<file path="src/rtl/audio_peak_meter_core.sv">
// Multi-channel PCM level meter: per-channel bar with hold/decay ballistics, a since-clear
// peak level and a sticky clip flag, plus a registered random-access read port.
module audio_peak_meter_core #(
    parameter int  CHANNELS      = 2,
    parameter int  AUDIO_WIDTH   = 16,
    parameter int  HOLD_SAMPLES  = 4410,
    parameter int  DECAY_SAMPLES = 441,
    localparam int LW            = $clog2(AUDIO_WIDTH),
    localparam int CW            = (CHANNELS > 1) ? $clog2(CHANNELS) : 1
) (
    input  logic                   clk,
    input  logic                   reset,
    input  logic                   i_valid,
    output logic                   i_ready,
    input  logic [CW-1:0]          i_channel,
    input  logic [AUDIO_WIDTH-1:0] i_audio,
    input  logic                   i_clear_peak,
    input  logic [CW-1:0]          i_rd_channel,
    output logic [LW-1:0]          o_rd_bar,
    output logic [LW-1:0]          o_rd_peak,
    output logic                   o_rd_clip,
    output logic                   o_update,
    output logic [CW-1:0]          o_update_channel
);

    localparam int HW = (HOLD_SAMPLES > 0) ? $clog2(HOLD_SAMPLES + 1) : 1;
    localparam int DW = (DECAY_SAMPLES > 0) ? $clog2(DECAY_SAMPLES + 1) : 1;
    localparam logic [AUDIO_WIDTH-1:0] MIN_S = {1'b1, {(AUDIO_WIDTH-1){1'b0}}};
    localparam logic [AUDIO_WIDTH-1:0] MAX_S = {1'b0, {(AUDIO_WIDTH-1){1'b1}}};

    typedef enum logic [1:0] {S_IDLE, S_READ, S_UPDATE} state_t;

    state_t                 state_q, state_d;
    logic [CW-1:0]          ch_q, ch_d;
    logic [AUDIO_WIDTH-1:0] x_q, x_d;

    logic [LW-1:0] bar_q   [CHANNELS];
    logic [LW-1:0] bar_d   [CHANNELS];
    logic [LW-1:0] peak_q  [CHANNELS];
    logic [LW-1:0] peak_d  [CHANNELS];
    logic [HW-1:0] hold_q  [CHANNELS];
    logic [HW-1:0] hold_d  [CHANNELS];
    logic [DW-1:0] decay_q [CHANNELS];
    logic [DW-1:0] decay_d [CHANNELS];
    logic          clip_q  [CHANNELS];
    logic          clip_d  [CHANNELS];

    logic [AUDIO_WIDTH-1:0] mag;
    logic [LW-1:0]          lvl, lvl_q;
    logic                   hit, hit_q;
    logic [LW-1:0]          sel_bar, f_bar_q, nb;
    logic [HW-1:0]          sel_hold, f_hold_q, nh;
    logic [DW-1:0]          sel_decay, f_decay_q, nd;
    logic                   sel_hit, upd;
    logic [LW-1:0]          rd_bar_d, rd_peak_d;
    logic                   rd_clip_d;

    assign i_ready = (state_q == S_IDLE) && !reset;
    assign upd     = (state_q == S_UPDATE) && sel_hit;

    // NOTE: every variable gets a default before the case so no path infers a latch.
    always_comb begin
        state_d = state_q;
        ch_d    = ch_q;
        x_d     = x_q;
        case (state_q)
            S_IDLE: if (i_valid) begin
                state_d = S_READ;
                ch_d    = i_channel;
                x_d     = i_audio;
            end
            S_READ:   state_d = S_UPDATE;
            S_UPDATE: state_d = S_IDLE;
            default:  state_d = S_IDLE;
        endcase
    end

    // Saturating magnitude and its bit length.
    always_comb begin
        mag = x_q[AUDIO_WIDTH-1] ? -x_q : x_q;
        if (x_q == MIN_S) mag = MAX_S;
        lvl = '0;
        for (int i = 0; i < AUDIO_WIDTH; i++) begin
            if (mag[i]) lvl = LW'(i + 1);
        end
        hit = (x_q == MAX_S) || (x_q == MIN_S);
    end

    always_comb begin
        sel_bar   = '0;
        sel_hold  = '0;
        sel_decay = '0;
        sel_hit   = 1'b0;
        for (int c = 0; c < CHANNELS; c++) begin
            if (ch_q == CW'(c)) begin
                sel_bar   = bar_q[c];
                sel_hold  = hold_q[c];
                sel_decay = decay_q[c];
                sel_hit   = 1'b1;
            end
        end
    end

    always_comb begin
        nb = f_bar_q;
        nh = f_hold_q;
        nd = f_decay_q;
        if (lvl_q >= f_bar_q) begin
            nb = lvl_q;
            nh = HW'(HOLD_SAMPLES);
            nd = DW'(DECAY_SAMPLES);
        end else if (f_hold_q != '0) begin
            nh = f_hold_q - 1'b1;
        end else if (f_decay_q > DW'(1)) begin
            nd = f_decay_q - 1'b1;
        end else begin
            if (f_bar_q != '0) nb = f_bar_q - 1'b1;
            nd = DW'(DECAY_SAMPLES);
        end
    end

    // Peak/clip merge with the live values so a clear landing during READ is not undone.
    always_comb begin
        for (int c = 0; c < CHANNELS; c++) begin
            bar_d[c]   = bar_q[c];
            hold_d[c]  = hold_q[c];
            decay_d[c] = decay_q[c];
            peak_d[c]  = peak_q[c];
            clip_d[c]  = clip_q[c];
            if (state_q == S_UPDATE && ch_q == CW'(c)) begin
                bar_d[c]   = nb;
                hold_d[c]  = nh;
                decay_d[c] = nd;
                peak_d[c]  = (lvl_q > peak_q[c]) ? lvl_q : peak_q[c];
                clip_d[c]  = clip_q[c] | hit_q;
            end
            if (i_clear_peak) begin
                peak_d[c] = '0;
                clip_d[c] = 1'b0;
            end
        end
    end

    always_comb begin
        rd_bar_d  = '0;
        rd_peak_d = '0;
        rd_clip_d = 1'b0;
        for (int c = 0; c < CHANNELS; c++) begin
            if (i_rd_channel == CW'(c)) begin
                rd_bar_d  = bar_d[c];
                rd_peak_d = peak_d[c];
                rd_clip_d = clip_d[c];
            end
        end
    end

    // NOTE: channel storage is plain flops, so it is reset along with the control state.
    always_ff @(posedge clk) begin
        if (reset) begin
            state_q          <= S_IDLE;
            ch_q             <= '0;
            x_q              <= '0;
            lvl_q            <= '0;
            hit_q            <= 1'b0;
            f_bar_q          <= '0;
            f_hold_q         <= '0;
            f_decay_q        <= '0;
            o_rd_bar         <= '0;
            o_rd_peak        <= '0;
            o_rd_clip        <= 1'b0;
            o_update         <= 1'b0;
            o_update_channel <= '0;
            for (int c = 0; c < CHANNELS; c++) begin
                bar_q[c]   <= '0;
                hold_q[c]  <= '0;
                decay_q[c] <= '0;
                peak_q[c]  <= '0;
                clip_q[c]  <= 1'b0;
            end
        end else begin
            state_q <= state_d;
            ch_q    <= ch_d;
            x_q     <= x_d;
            if (state_q == S_READ) begin
                lvl_q     <= lvl;
                hit_q     <= hit;
                f_bar_q   <= sel_bar;
                f_hold_q  <= sel_hold;
                f_decay_q <= sel_decay;
            end
            for (int c = 0; c < CHANNELS; c++) begin
                bar_q[c]   <= bar_d[c];
                hold_q[c]  <= hold_d[c];
                decay_q[c] <= decay_d[c];
                peak_q[c]  <= peak_d[c];
                clip_q[c]  <= clip_d[c];
            end
            o_rd_bar  <= rd_bar_d;
            o_rd_peak <= rd_peak_d;
            o_rd_clip <= rd_clip_d;
            o_update  <= upd;
            if (upd) o_update_channel <= ch_q;
        end
    end

endmodule

</file>
<file path="config.mk">
export PLATFORM = ihp-sg13g2
export DESIGN_NAME = audio_peak_meter_core
export DESIGN_NICKNAME = d
export VERILOG_FILES = /design/src/rtl/audio_peak_meter_core.sv
export SDC_FILE = /design/constraint.sdc
export NUM_CORES = 1
export LEC_CHECK = 0
export BUFFER_PORTS_ARGS = -buffer_cell sg13g2_buf_4
export CAP_MARGIN = 20
export CORE_ASPECT_RATIO = 1.2
export CORE_MARGIN = 24
export CORE_UTILIZATION = 50
export DETAILED_ROUTE_END_ITERATION = 12
export PLACE_DENSITY_LB_ADDON = 0.05
export SLEW_MARGIN = 20
export SYNTH_ARGS = -nofsm -noshare
export SYNTH_HDL_FRONTEND = slang
export SYNTH_SLANG_ARGS = --single-unit
</file>
<file path="constraint.sdc">
create_clock -name clk -period 2.6 [get_ports clk]
set_input_delay 0.39 -clock clk [delete_from_list [all_inputs] [get_ports clk]]
set_output_delay 0.39 -clock clk [all_outputs]
set_load 0.05 [all_outputs]
</file>
==> impl_metrics.toml, run 1 <==
[status]
run_status = "finished with violations"
failed_checks = "fanout limit"

[die]
floorplan.initialDensity_pct = 51.5
top_level_ports = 34
die_x_um = 193
num_tap_cells = 0
fp.dieH_um = 223
fp-row-count = 45
placeableCoreArea_mm2 = 0.0247
die-area_mm2 = 0.0430

[routing]
ant_nets = 0
routedWlPerCell_um = 24.2
metal4_wirelength_um = 1270
route.detailed.drc = 0
metal3WireLength_um = 9440
drt_wl_total_um = 24800
routedLengthmetal2_um = 14100
total_via_count_after_detailed_routing = 6132
drt-vias-per-instance = 6.00
detail_route.iter0.violations = 411
detailedRoute.firstPassIterationCount = 5

[worst_setup_path]
crit_top_cell = "sg13g2_buf_1"
critical-path-max-stage-delay_ns = 0.36
critical_path.startpoint_type = "flop"
critical_path.max_fanout = 8
critical-path-slowest-cell = "sg13g2_nor2b_1"
critical_path.cell_chain = "nor2b_1, nor2b_1, buf_1, buf_1, buf_1, nor2_1, nor3_1"
worstSetupPathType = "flop to flop"
critPathArrivalTime_ns = 2.09
worstPathRequired_ns = 2.83
capturing_element_type_of_the_critical_path = "flop"

[power_and_ir_drop]
ir_drop_v = 0.00514
swShare_pct = 19.0
pwr-share-clk_pct = 44.3
p_per_area_mw_per_mm2 = 377
total_leakage_power_nw = 667
combinationalPowerShare_pct = 8.9
power_frac_seq_pct = 46.9
p_int_mw = 4.67
p_sw_mw = 1.10

[placed_design]
placed_area_mm2 = 0.0138
io_buffers = 33
dpl.hpwl_um = 18600
globalplace.congestion = 0.466

[grt]
grt_use_metal3_pct = 11.2
first_pass_grt_wire_length_um = 40300
grt_pass1_vias = 6255
grt_use_metal2_pct = 22.0
gr-usage-metal4_pct = 0.511
grt.total_usage_pct = 8.12
grt_most_used_layer = "Metal2"
maximum_number_of_pins_on_one_net_before_global_route_repair = 17
grt-ovfl-total = 0
antenna_found_initial = 0

[clock_tree]
cts-root-buf = "sg13g2_buf_8"
cts_post_setup_buffers_inserted = 0
cts-buffers-inserted = 49
tritoncts_clock_tree = "done"
holdBufCountCts = 0
clk_pin_slew_ns = 0.02
clock_latency_ns = 0.38
htree_num_levels = 5
cts_resized = 0
clk_path_buf_depth = 3
cts_num_sinks = 123

[sta]
fanout_violations = 1
maxSlewHeadroom_pct = 83.8
worst_clock_skew_ns = 0.0221
post-route-min-period_ns = 1.86
hold_viol_final = 0
totalNegativeSetupSlack_ns = 0
clock.fmax_mhz = 537
worstMarginPinSlew_ns = 0.406
final-max-slew-violation-count = 0
report.final.setup_viol = 0
final_critical_path_share_of_the_clock_period_pct = 71.6
rsz0062_at_grt = "false"

[synthesis]
synthFlopType = "sg13g2_dfrbpq_1"
yosys.cell_types.count = 34
synth.cell_area_mm2 = 0.0127
synth_sequential_area_ratio_pct = 47.5
post_synth.cell_area_avg_um2 = 15.3
synth_cells = 827
postSynthRegisterBits = 123
yosys_warnings = 1

[finish]
multi_input_logic_area_mm2 = 0.00582
layout.area.seq_mm2 = 0.00603
fraction_of_final_layout_cells_with_drive_strength_greater_than_1_pct = 8.51
areaGrowthSynthToFinish_pct = 20.8
antenna_cells_inserted = 0
final_cell_area_mm2 = 0.0153
num-fill-cells = 1294
design.final.nets = 1041
mostFrequentLayoutCells = "123 x sg13g2_dfrbpq_1, 123 x sg13g2_tiehi, 110 x sg13g2_nor2_1, 92 x sg13g2_nand2_1, 67 x sg13g2_o21ai_1"

[worst_hold_path]
worst_hold_path_type = "input port to flop"

[job]
drv_cap = 0
-- power groups by stage --
stage          Sequential (mW)  Combinational, mW  Clock [mW]
2_1_floorplan             2.71              0.398           0
3_3_place_gp              2.72              0.497           0
3_5_place_dp              2.73              0.507           0
4_1_cts                   2.71              0.509        2.58
5_1_grt                   2.71              0.572        2.69
6_report                  2.71              0.512        2.56
-- final cells by class --
type	count	share of cell area [%]
clock buffer	49	9.81
sequential	123	39.3
timing repair buffer	92	5.92
clock inverter	5	0.177
tie	123	5.82
inverter	29	1.03
multi-input combinational	601	37.9
-- metrics by stage --
step / util [%] / cells / total power [mW] / worst slack (ns) / hold slack, ns
2_1_floorplan: - / 949 / 3.11 / 1.13 / 0.261
3_3_place_gp: 56.0 / 968 / 3.22 / 0.777 / 0.273
3_5_place_dp: 56.0 / 968 / 3.23 / 0.724 / 0.278
4_1_cts: 62.2 / 1022 / 5.79 / 0.731 / 0.173
5_1_grt: 62.2 / 1022 / 5.97 / 0.569 / 0.133
6_report: 62.2 / 1022 / 5.77 / 0.739 / 0.181
-- kinds of logic (layout without fill, tap and decap cells) --
kind of cell,Yosys count,count (layout),share of synthesized area (%)
other,1,123,0.0572
XOR/XNOR,14,14,1.60
AO/OA/AOI/OAI,157,157,12.0
multiplexers,41,41,5.86
flip-flops,123,123,47.5
AND/OR/NAND/NOR,389,389,26.4
buffers and inverters,102,175,6.59
-- final timing paths --
kind                        startpoint                    endpoint  slack [ns]  cells after the start
min reg2reg  hold_q[0][7]$_SDFFE_PP0P_   hold_q[0][7]$_SDFFE_PP0P_        0.28                      2
min                        i_audio[13]        x_q[13]$_SDFFE_PP0P_        0.18                      3
max reg2reg    state_q[1]$_SDFFE_PP0P_  decay_q[0][0]$_SDFFE_PP0P_        0.74                      7
max            state_q[1]$_SDFFE_PP0P_  decay_q[0][0]$_SDFFE_PP0P_        0.74                      7
-- layer usage --
metal	part of all wire [%]	vias to the layer above
Metal2	57	2755
Metal4	5.1	0
Metal5	0	-
Metal1	-	3191
Metal3	38	186
-- flip-flops by register name, indices dropped and copies added (netlist names), 8 cells and up --
| name | flops |
|---|---|
| hold_q | 26 |
| bar_q | 8 |
| decay_q | 18 |
| f_decay_q | 9 |
| peak_q | 8 |
| x_q | 16 |
| f_hold_q | 13 |
-- synth_stat cells, drive strengths merged (3+ instances only) --
| library cell | count | area, um^2 |
|---|---|---|
| nor2b | 20 | 181 |
| nand3b | 3 | 38.1 |
| xor2 | 4 | 58.1 |
| inv | 29 | 158 |
| or4 | 6 | 87.1 |
| and3 | 4 | 50.8 |
| o21ai | 67 | 608 |
| a21o | 6 | 76.2 |
| and2 | 19 | 172 |
| nor3 | 53 | 488 |
| or2 | 8 | 72.6 |
| nand4 | 15 | 163 |
| or3 | 7 | 88.9 |
| a221oi | 8 | 116 |
| nor2 | 110 | 798 |
| buf | 72 | 664 |
| a22oi | 16 | 174 |
| nand3 | 26 | 236 |
| dfrbpq | 123 | 6030 |
| a21oi | 60 | 544 |
| nand2 | 92 | 668 |
| nor4 | 13 | 185 |
| xnor2 | 10 | 145 |
| mux2 | 41 | 744 |
| nand2b | 12 | 109 |
-- critical path, delay by kind of cell (launching register included) --
kind	cells	cell delay (ns)
simple gates	4	0.87
buf+inv	3	0.65
flops	1	0.21
(Power assumes the default switching activity.)
==> run 2, diff against run 1 <==
--- a/config.mk
+++ b/config.mk
@@ -5,6 +5,7 @@
 export SDC_FILE = /design/constraint.sdc
 export NUM_CORES = 1
 export LEC_CHECK = 0
+export ABC_AREA = 1
 export BUFFER_PORTS_ARGS = -buffer_cell sg13g2_buf_4
 export CAP_MARGIN = 20
 export CORE_ASPECT_RATIO = 1.2
==> constraint.sdc (replaced) <==
create_clock -name clk -period 1.8 [get_ports clk]
set_input_delay 0.27 -clock clk [delete_from_list [all_inputs] [get_ports clk]]
set_output_delay 0.27 -clock clk [all_outputs]
set_load 0.05 [all_outputs]
==> run 2 against run 1 <==
  * The flow finishes with violations (fanout limit, setup timing)
  * Combinational power up 81%
  * Sequential power up 44%
  * Worst hold slack worse by 0.11 ns
  * Clock skew down 0.0049 ns
  * Sequential cell count unchanged
  * Synthesized cell count down 11%
  * Critical path depth up 14
  * Via count down 5.9%
  * Utilization up 6.9 points
  * Power up 47%
==> impl_metrics.toml, run 2 <==
[sta]
worstMarginPinSlew_ns = 0.329
totalNegativeSetupSlack_ns = -1.06
fanout_violations = 1
maxSlewHeadroom_pct = 86.9
rsz0062_at_grt = "true"
hold_viol_final = 0
worst_clock_skew_ns = 0.0172
clock.fmax_mhz = 527
post-route-min-period_ns = 1.90
report.final.setup_viol = 24
final_critical_path_share_of_the_clock_period_pct = 105
final.setup.worst_slack_ns = -0.0971
final-max-slew-violation-count = 0

[synthesis]
synth.cell_area_mm2 = 0.0112
netlist_top_cells_area = "sg13g2_dfrbpq_1 54%, sg13g2_a21oi_1 9.6%, sg13g2_o21ai_1 8.5%"
synthDominantAreaCellType = "sg13g2_dfrbpq_1"
synth_sequential_area_ratio_pct = 53.6
post_synth.cell_area_avg_um2 = 15.3
synth_cells = 733
yosys_warnings = 1
synth.most_common_cell = "sg13g2_dfrbpq_1"
synthFlopType = "sg13g2_dfrbpq_1"
yosys.cell_types.count = 26
synth_top_area_share_pct = 53.6
synthTopCellsByCount = "123 x sg13g2_dfrbpq_1, 119 x sg13g2_a21oi_1, 105 x sg13g2_o21ai_1"
postSynthRegisterBits = 123

[die]
placeableCoreArea_mm2 = 0.0217
num_tap_cells = 0
fp.dieH_um = 212
die-area_mm2 = 0.0393
top_level_ports = 34
floorplan.initialDensity_pct = 51.8
fp-row-count = 42
die_x_um = 185

[worst_setup_path]
critical-path-slowest-cell = "sg13g2_dfrbpq_2"
crit_top_cell = "sg13g2_nor2_2"
worstSetupPathType = "flop to flop"
ff2ff_path_depth = 21
timing.critical_path.depth = 21
path_buf_inv = 2
critical_path.max_fanout = 5
critical-path-max-stage-delay_ns = 0.18
worstPathRequired_ns = 2.03
regToRegEndpoint = "o_rd_bar[0]$_SDFF_PP0_"
r2r_start = "f_hold_q[1]$_SDFFE_PP0P_"
critPathArrivalTime_ns = 2.13
worstSetupEndpoint = "o_rd_bar[0]$_SDFF_PP0_"
critical_path.startpoint_type = "flop"
critical_path.cell_chain = "nor2_2, nand2_2, nor2_2, nand2_2, nor2_2, nand2_2, nor2_2, nand2_2, nor2_2, nand2_2, nor2_2, nand2_2, buf_1, inv_2, nor2_2, nor2_2, nor2_2, a221oi_1, a21oi_1, o21ai_1, a21oi_1"
setup.reg_to_reg.worst_slack_ns = -0.1
capturing_element_type_of_the_critical_path = "flop"
critical_path.top_delay_family = "simple AND/OR/NAND/NOR gates"
critical_path.startpoint = "f_hold_q[1]$_SDFFE_PP0P_"

[power_and_ir_drop]
p_per_area_mw_per_mm2 = 567
ir_drop_v = 0.0148
total_leakage_power_nw = 513
pwr-share-clk_pct = 43.1
combinationalPowerShare_pct = 10.9
swShare_pct = 19.5
power_frac_seq_pct = 46.0
p_sw_mw = 1.65
total_power_mw = 8.50
p_int_mw = 6.85

[routing]
drt_wl_total_um = 22400
detail_route.iter0.violations = 319
routedWlPerCell_um = 21.7
ant_nets = 0
route.detailed.drc = 0
detailedRoute.firstPassIterationCount = 4
drt-vias-per-instance = 5.60
total_via_count_after_detailed_routing = 5772

[finish]
mostFrequentLayoutCells = "123 x sg13g2_tiehi, 123 x sg13g2_buf_1, 119 x sg13g2_dfrbpq_1, 107 x sg13g2_a21oi_1, 105 x sg13g2_o21ai_1"
layoutNonFillerInstCount = 1031
num-fill-cells = 1084
areaGrowthSynthToFinish_pct = 33.3
largest_reg_flops = 26
antenna_cells_inserted = 0
multi_input_logic_area_mm2 = 0.00458
fraction_of_final_layout_cells_with_drive_strength_greater_than_1_pct = 14.6
largest-register = "hold_q"
design.final.nets = 1049
layout.area.seq_mm2 = 0.00603
largest_registers = "hold_q (26), decay_q (18), x_q (16)"

[grt]
grt_pass1_vias = 5738
grt-ovfl-total = 0
grt.total_usage_pct = 7.89
maximum_number_of_pins_on_one_net_before_global_route_repair = 17
first_pass_grt_wire_length_um = 36100
antenna_found_initial = 0

[clock_tree]
cts_num_sinks = 123
clock_latency_ns = 0.37
cts-buffers-inserted = 49
cts-root-buf = "sg13g2_buf_8"
tritoncts_clock_tree = "done"
clk_path_buf_depth = 3
htree_num_levels = 5
clk_pin_slew_ns = 0.02

[placed_design]
io_buffers = 33
globalplace.congestion = 0.507
dpl.hpwl_um = 16200
placed_cell_count = 934

[status]
failed_checks = "fanout limit, setup timing"
run_status = "finished with violations"

[job]
drv_cap = 0

[worst_hold_path]
worst_hold_path_type = "input port to flop"
[run 2: layer usage]
metal   up-vias  track usage, %  routed length, um
Metal1     3041               -                  -
Metal2     2586            20.5              12300
Metal3      143            12.0               9290
Metal4        2               0                799
Metal5        -               0                  6
[run 2: how the worst min path moves through the flow]
stage,startpoint,end,slack [ns],cells after the start
after floorplan,clip_q[0][0]$_SDFF_PP0_,clip_q[0][0]$_SDFF_PP0_,0.26,2
after CTS,i_rd_channel,o_rd_peak[0]$_SDFF_PP0_,0.04,2
after detailed placement,hold_q[0][12]$_SDFFE_PP0P_,hold_q[0][12]$_SDFFE_PP0P_,0.28,2
after global routing,i_rd_channel,o_rd_peak[0]$_SDFF_PP0_,0.04,2
after global placement,clip_q[0][0]$_SDFF_PP0_,clip_q[0][0]$_SDFF_PP0_,0.28,2
final,i_rd_channel,o_rd_peak[0]$_SDFF_PP0_,0.07,2
[run 2: area by class of cell]
class | count | share of cell area, %
flip-flops and latches | 123 | 40.2
repair buffers | 167 | 10.1
inverters | 78 | 2.95
clock inverters | 5 | 0.181
tie cells | 123 | 5.95
multi-input cells | 485 | 30.5
clock buffers | 50 | 10.1
[run 2: timing repair]
action                     CTS  global route
setup buffers               38            17
setup endpoints to repair   13            38
pin swaps                    2            23
resized for setup            4            37
hold buffers                 0             0
[run 2: through the flow]
| stage | util, % | hold WS, ns | worst slack, ns | instance area [um^2] |
|---|---|---|---|---|
| floorplan | - | 0.264 | -0.0432 | 12100 |
| global placement | 59.7 | 0.277 | 0.0178 | 13000 |
| detailed placement | 59.7 | 0.282 | -0.0764 | 13000 |
| CTS | 68.2 | 0.0423 | -0.0288 | 14800 |
| global route | 69.0 | 0.0413 | -0.240 | 15000 |
| finish | 69.0 | 0.0694 | -0.0971 | 15000 |
[run 2: kinds of logic after synthesis]
| group | after synthesis | share of synthesized area [%] |
|---|---|---|
| buf+inv | 124 | 6.78 |
| other cells | 1 | 0.0645 |
| flops | 123 | 53.6 |
| xor+xnor | 18 | 2.32 |
| simple gates | 212 | 15.3 |
| compound gates | 253 | 21.6 |
| mux | 2 | 0.323 |
[run 2: power groups by stage]
stage	clock [mW]	combinational, mW	sequential (mW)
2_1_floorplan	0	0.506	3.93
3_3_place_gp	0	0.753	3.93
3_5_place_dp	0	0.768	3.93
4_1_cts	3.70	0.841	3.91
5_1_grt	3.85	1.03	3.92
6_report	3.67	0.927	3.91
==> run 3, diff against run 2 <==
==> constraint.sdc (replaced) <==
create_clock -name clk -period 1.8 [get_ports clk]
set_input_delay 0.36 -clock clk [delete_from_list [all_inputs] [get_ports clk]]
set_output_delay 0.36 -clock clk [all_outputs]
set_load 0.05 [all_outputs]
==> run 3 against run 2 <==
  * The run still ends with fanout limit, setup timing unresolved
  * Setup slack improved by 0.044 ns
  * Power grew 0.37%
  * Critical path depth unchanged
  * Worst hold slack improved by 0.087 ns
  * Die area unchanged
  * Critical endpoint unchanged
  * Highest routed layer unchanged
==> impl_metrics.toml, run 3 (synthesized netlist as in run 2, its figures left out) <==
[finish]
fraction_of_final_layout_cells_with_drive_strength_greater_than_1_pct = 15.5
mostFrequentLayoutCells = "131 x sg13g2_buf_1, 123 x sg13g2_tiehi, 120 x sg13g2_dfrbpq_1, 105 x sg13g2_o21ai_1, 104 x sg13g2_a21oi_1"
mostFrequentLayoutCell = "sg13g2_buf_1"
largest_reg_flops = 26
num-fill-cells = 1036
post-route-util_pct = 69.7
largest_registers = "hold_q (26), decay_q (18), x_q (16)"
multi_input_logic_area_mm2 = 0.00461
antenna_cells_inserted = 0
areaGrowthSynthToFinish_pct = 34.5
layoutNonFillerInstCount = 1041
largest-register = "hold_q"
layout.area.seq_mm2 = 0.00603
design.final.nets = 1060

[sta]
hold_viol_final = 0
clock.fmax_mhz = 540
worst_clock_skew_ns = 0.0173
maxSlewHeadroom_pct = 86.9
final-max-slew-violation-count = 0
report.final.setup_viol = 8
worstMarginPinSlew_ns = 0.328
rsz0062_at_grt = "true"
fanout_violations = 1
final_critical_path_share_of_the_clock_period_pct = 103
hold-worst-slack_ns = 0.156
final.setup.worst_slack_ns = -0.0534
post-route-min-period_ns = 1.85

[routing]
drt_wl_total_um = 22200
detailedRoute.firstPassIterationCount = 4
detail_route.iter0.violations = 283
ant_nets = 0
maxUsedRoutingLayer = "Metal5"
metal3WireLength_um = 9270
total_via_count_after_detailed_routing = 5785
routedLengthmetal2_um = 12100
metal4_wirelength_um = 839
drt-vias-per-instance = 5.56
route.detailed.drc = 0
routedWlPerCell_um = 21.3

[die]
fp.dieH_um = 212
num_tap_cells = 0
fp-row-count = 42
die_x_um = 185
top_level_ports = 34
floorplan.initialDensity_pct = 51.8
placeableCoreArea_mm2 = 0.0217
die-area_mm2 = 0.0393

[status]
run_status = "finished with violations"
failed_checks = "fanout limit, setup timing"

[power_and_ir_drop]
p_sw_mw = 1.67
total_leakage_power_nw = 512
power_frac_seq_pct = 45.8
swShare_pct = 19.6
ir_drop_v = 0.00791
pwr-share-clk_pct = 43.0
combinationalPowerShare_pct = 11.3
p_int_mw = 6.86
p_per_area_mw_per_mm2 = 564

[worst_setup_path]
critical_path.startpoint_type = "flop"
critPathArrivalTime_ns = 2.09
setup.reg_to_reg.worst_slack_ns = -0.05
worstPathRequired_ns = 2.04
regToRegEndpoint = "o_rd_bar[0]$_SDFF_PP0_"
critical_path.max_fanout = 5
ff2ff_path_depth = 21
r2r_start = "f_hold_q[0]$_SDFFE_PP0P_"
capturing_element_type_of_the_critical_path = "flop"
worstSetupPathType = "flop to flop"

[placed_design]
dpl.hpwl_um = 16100
globalplace.congestion = 0.507
io_buffers = 33
placed_cell_count = 943

[worst_hold_path]
hold_path_end = "o_rd_peak[0]$_SDFF_PP0_"
worst_hold_path_type = "input port to flop"
holdCritStartpoint = "i_rd_channel"
hold_depth = 2

[job]
drv_cap = 0

[clock_tree]
cts-root-buf = "sg13g2_buf_8"
cts-buffers-inserted = 49
cts_num_sinks = 123
clock_latency_ns = 0.37
clk_pin_slew_ns = 0.02
clk_path_buf_depth = 3
tritoncts_clock_tree = "done"
htree_num_levels = 5

[grt]
grt-ovfl-total = 0
grt.total_usage_pct = 7.89
first_pass_grt_wire_length_um = 36100
maximum_number_of_pins_on_one_net_before_global_route_repair = 17
antenna_found_initial = 0
grt_pass1_vias = 5854
==> run 3: cell count changes in the layout (fill, tap and decap cells not counted), sizes merged <==
cell	change
buf	+10
==> run 3: final cells by class <==
type / instances / share of cell area (%)
Tie cell: 123 / 5.90
Clock inverter: 5 / 0.180
Multi-Input combinational cell: 485 / 30.5
Sequential cell: 123 / 39.9
Inverter: 78 / 2.97
Timing Repair Buffer: 178 / 10.7
Clock buffer: 49 / 9.94
==> run 3: metal layers <==
layer | vias to the layer above | track usage (%)
Metal5 | - | 0
Metal4 | 2 | 0
Metal3 | 157 | 11.9
Metal2 | 2561 | 20.6
Metal1 | 3065 | -
==> run 3: how the worst max path moves through the flow <==
stage | slack [ns] | cells past startpoint | endpoint | start
2_1_floorplan | -0.04 | 20 | decay_q[0][16]$_SDFFE_PP0P_ | f_hold_q[0]$_SDFFE_PP0P_
3_3_place_gp | 0.02 | 21 | o_rd_bar[2]$_SDFF_PP0_ | f_hold_q[0]$_SDFFE_PP0P_
3_5_place_dp | -0.06 | 21 | o_rd_bar[2]$_SDFF_PP0_ | f_hold_q[0]$_SDFFE_PP0P_
4_1_cts | -0.01 | 20 | decay_q[0][16]$_SDFFE_PP0P_ | f_hold_q[1]$_SDFFE_PP0P_
5_1_grt | -0.21 | 20 | decay_q[0][16]$_SDFFE_PP0P_ | f_hold_q[0]$_SDFFE_PP0P_
6_report | -0.05 | 21 | o_rd_bar[0]$_SDFF_PP0_ | f_hold_q[0]$_SDFFE_PP0P_
==> run 3: critical path, stage by stage (launching register included) <==
cell and delay [ns]:
sg13g2_dfrbpq_2 0.18, sg13g2_nor2_2 0.07, sg13g2_nand2_2 0.07, sg13g2_nor2_2 0.08
sg13g2_nand2_2 0.06, sg13g2_nor2_2 0.08, sg13g2_nand2_2 0.06, sg13g2_nor2_2 0.07
sg13g2_nand2_2 0.06, sg13g2_nor2_2 0.07, sg13g2_nand2_2 0.06, sg13g2_nor2_2 0.07
sg13g2_nand2_2 0.09, sg13g2_buf_1 0.10, sg13g2_inv_2 0.04, sg13g2_nor2_2 0.04
sg13g2_nor2_2 0.08, sg13g2_nor2_1 0.06, sg13g2_a221oi_1 0.14, sg13g2_a21oi_1 0.13
sg13g2_o21ai_1 0.10, sg13g2_a21oi_1 0.05
==> run 3: power by group through the flow <==
stage | logic, mW | registers (mW) | clock network [mW]
after floorplan | 0.506 | 3.93 | 0
after global placement | 0.755 | 3.93 | 0
after detailed placement | 0.769 | 3.93 | 0
after CTS | 0.849 | 3.91 | 3.70
after global routing | 1.06 | 3.92 | 3.85
final | 0.960 | 3.91 | 3.67
==> run 3: stage by stage <==
step | area (um^2) | TNS, ns | setup WS (ns) | power [mW]
after floorplan | 12100 | -0.172 | -0.0432 | 4.44
after global placement | 13000 | 0 | 0.0161 | 4.69
after detailed placement | 13000 | -0.212 | -0.0587 | 4.70
after CTS | 14900 | -0.0247 | -0.0149 | 8.46
after global routing | 15100 | -4.22 | -0.210 | 8.82
final | 15100 | -0.246 | -0.0534 | 8.54
==> run 3: what timing repair did <==
item                                    CTS  global route
hold buffers                              0             0
endpoints found under the hold margin     0             0
endpoints found under the setup margin   13            40
setup buffers                            43            17
resized for setup                         5            49
pin swaps                                 2            20
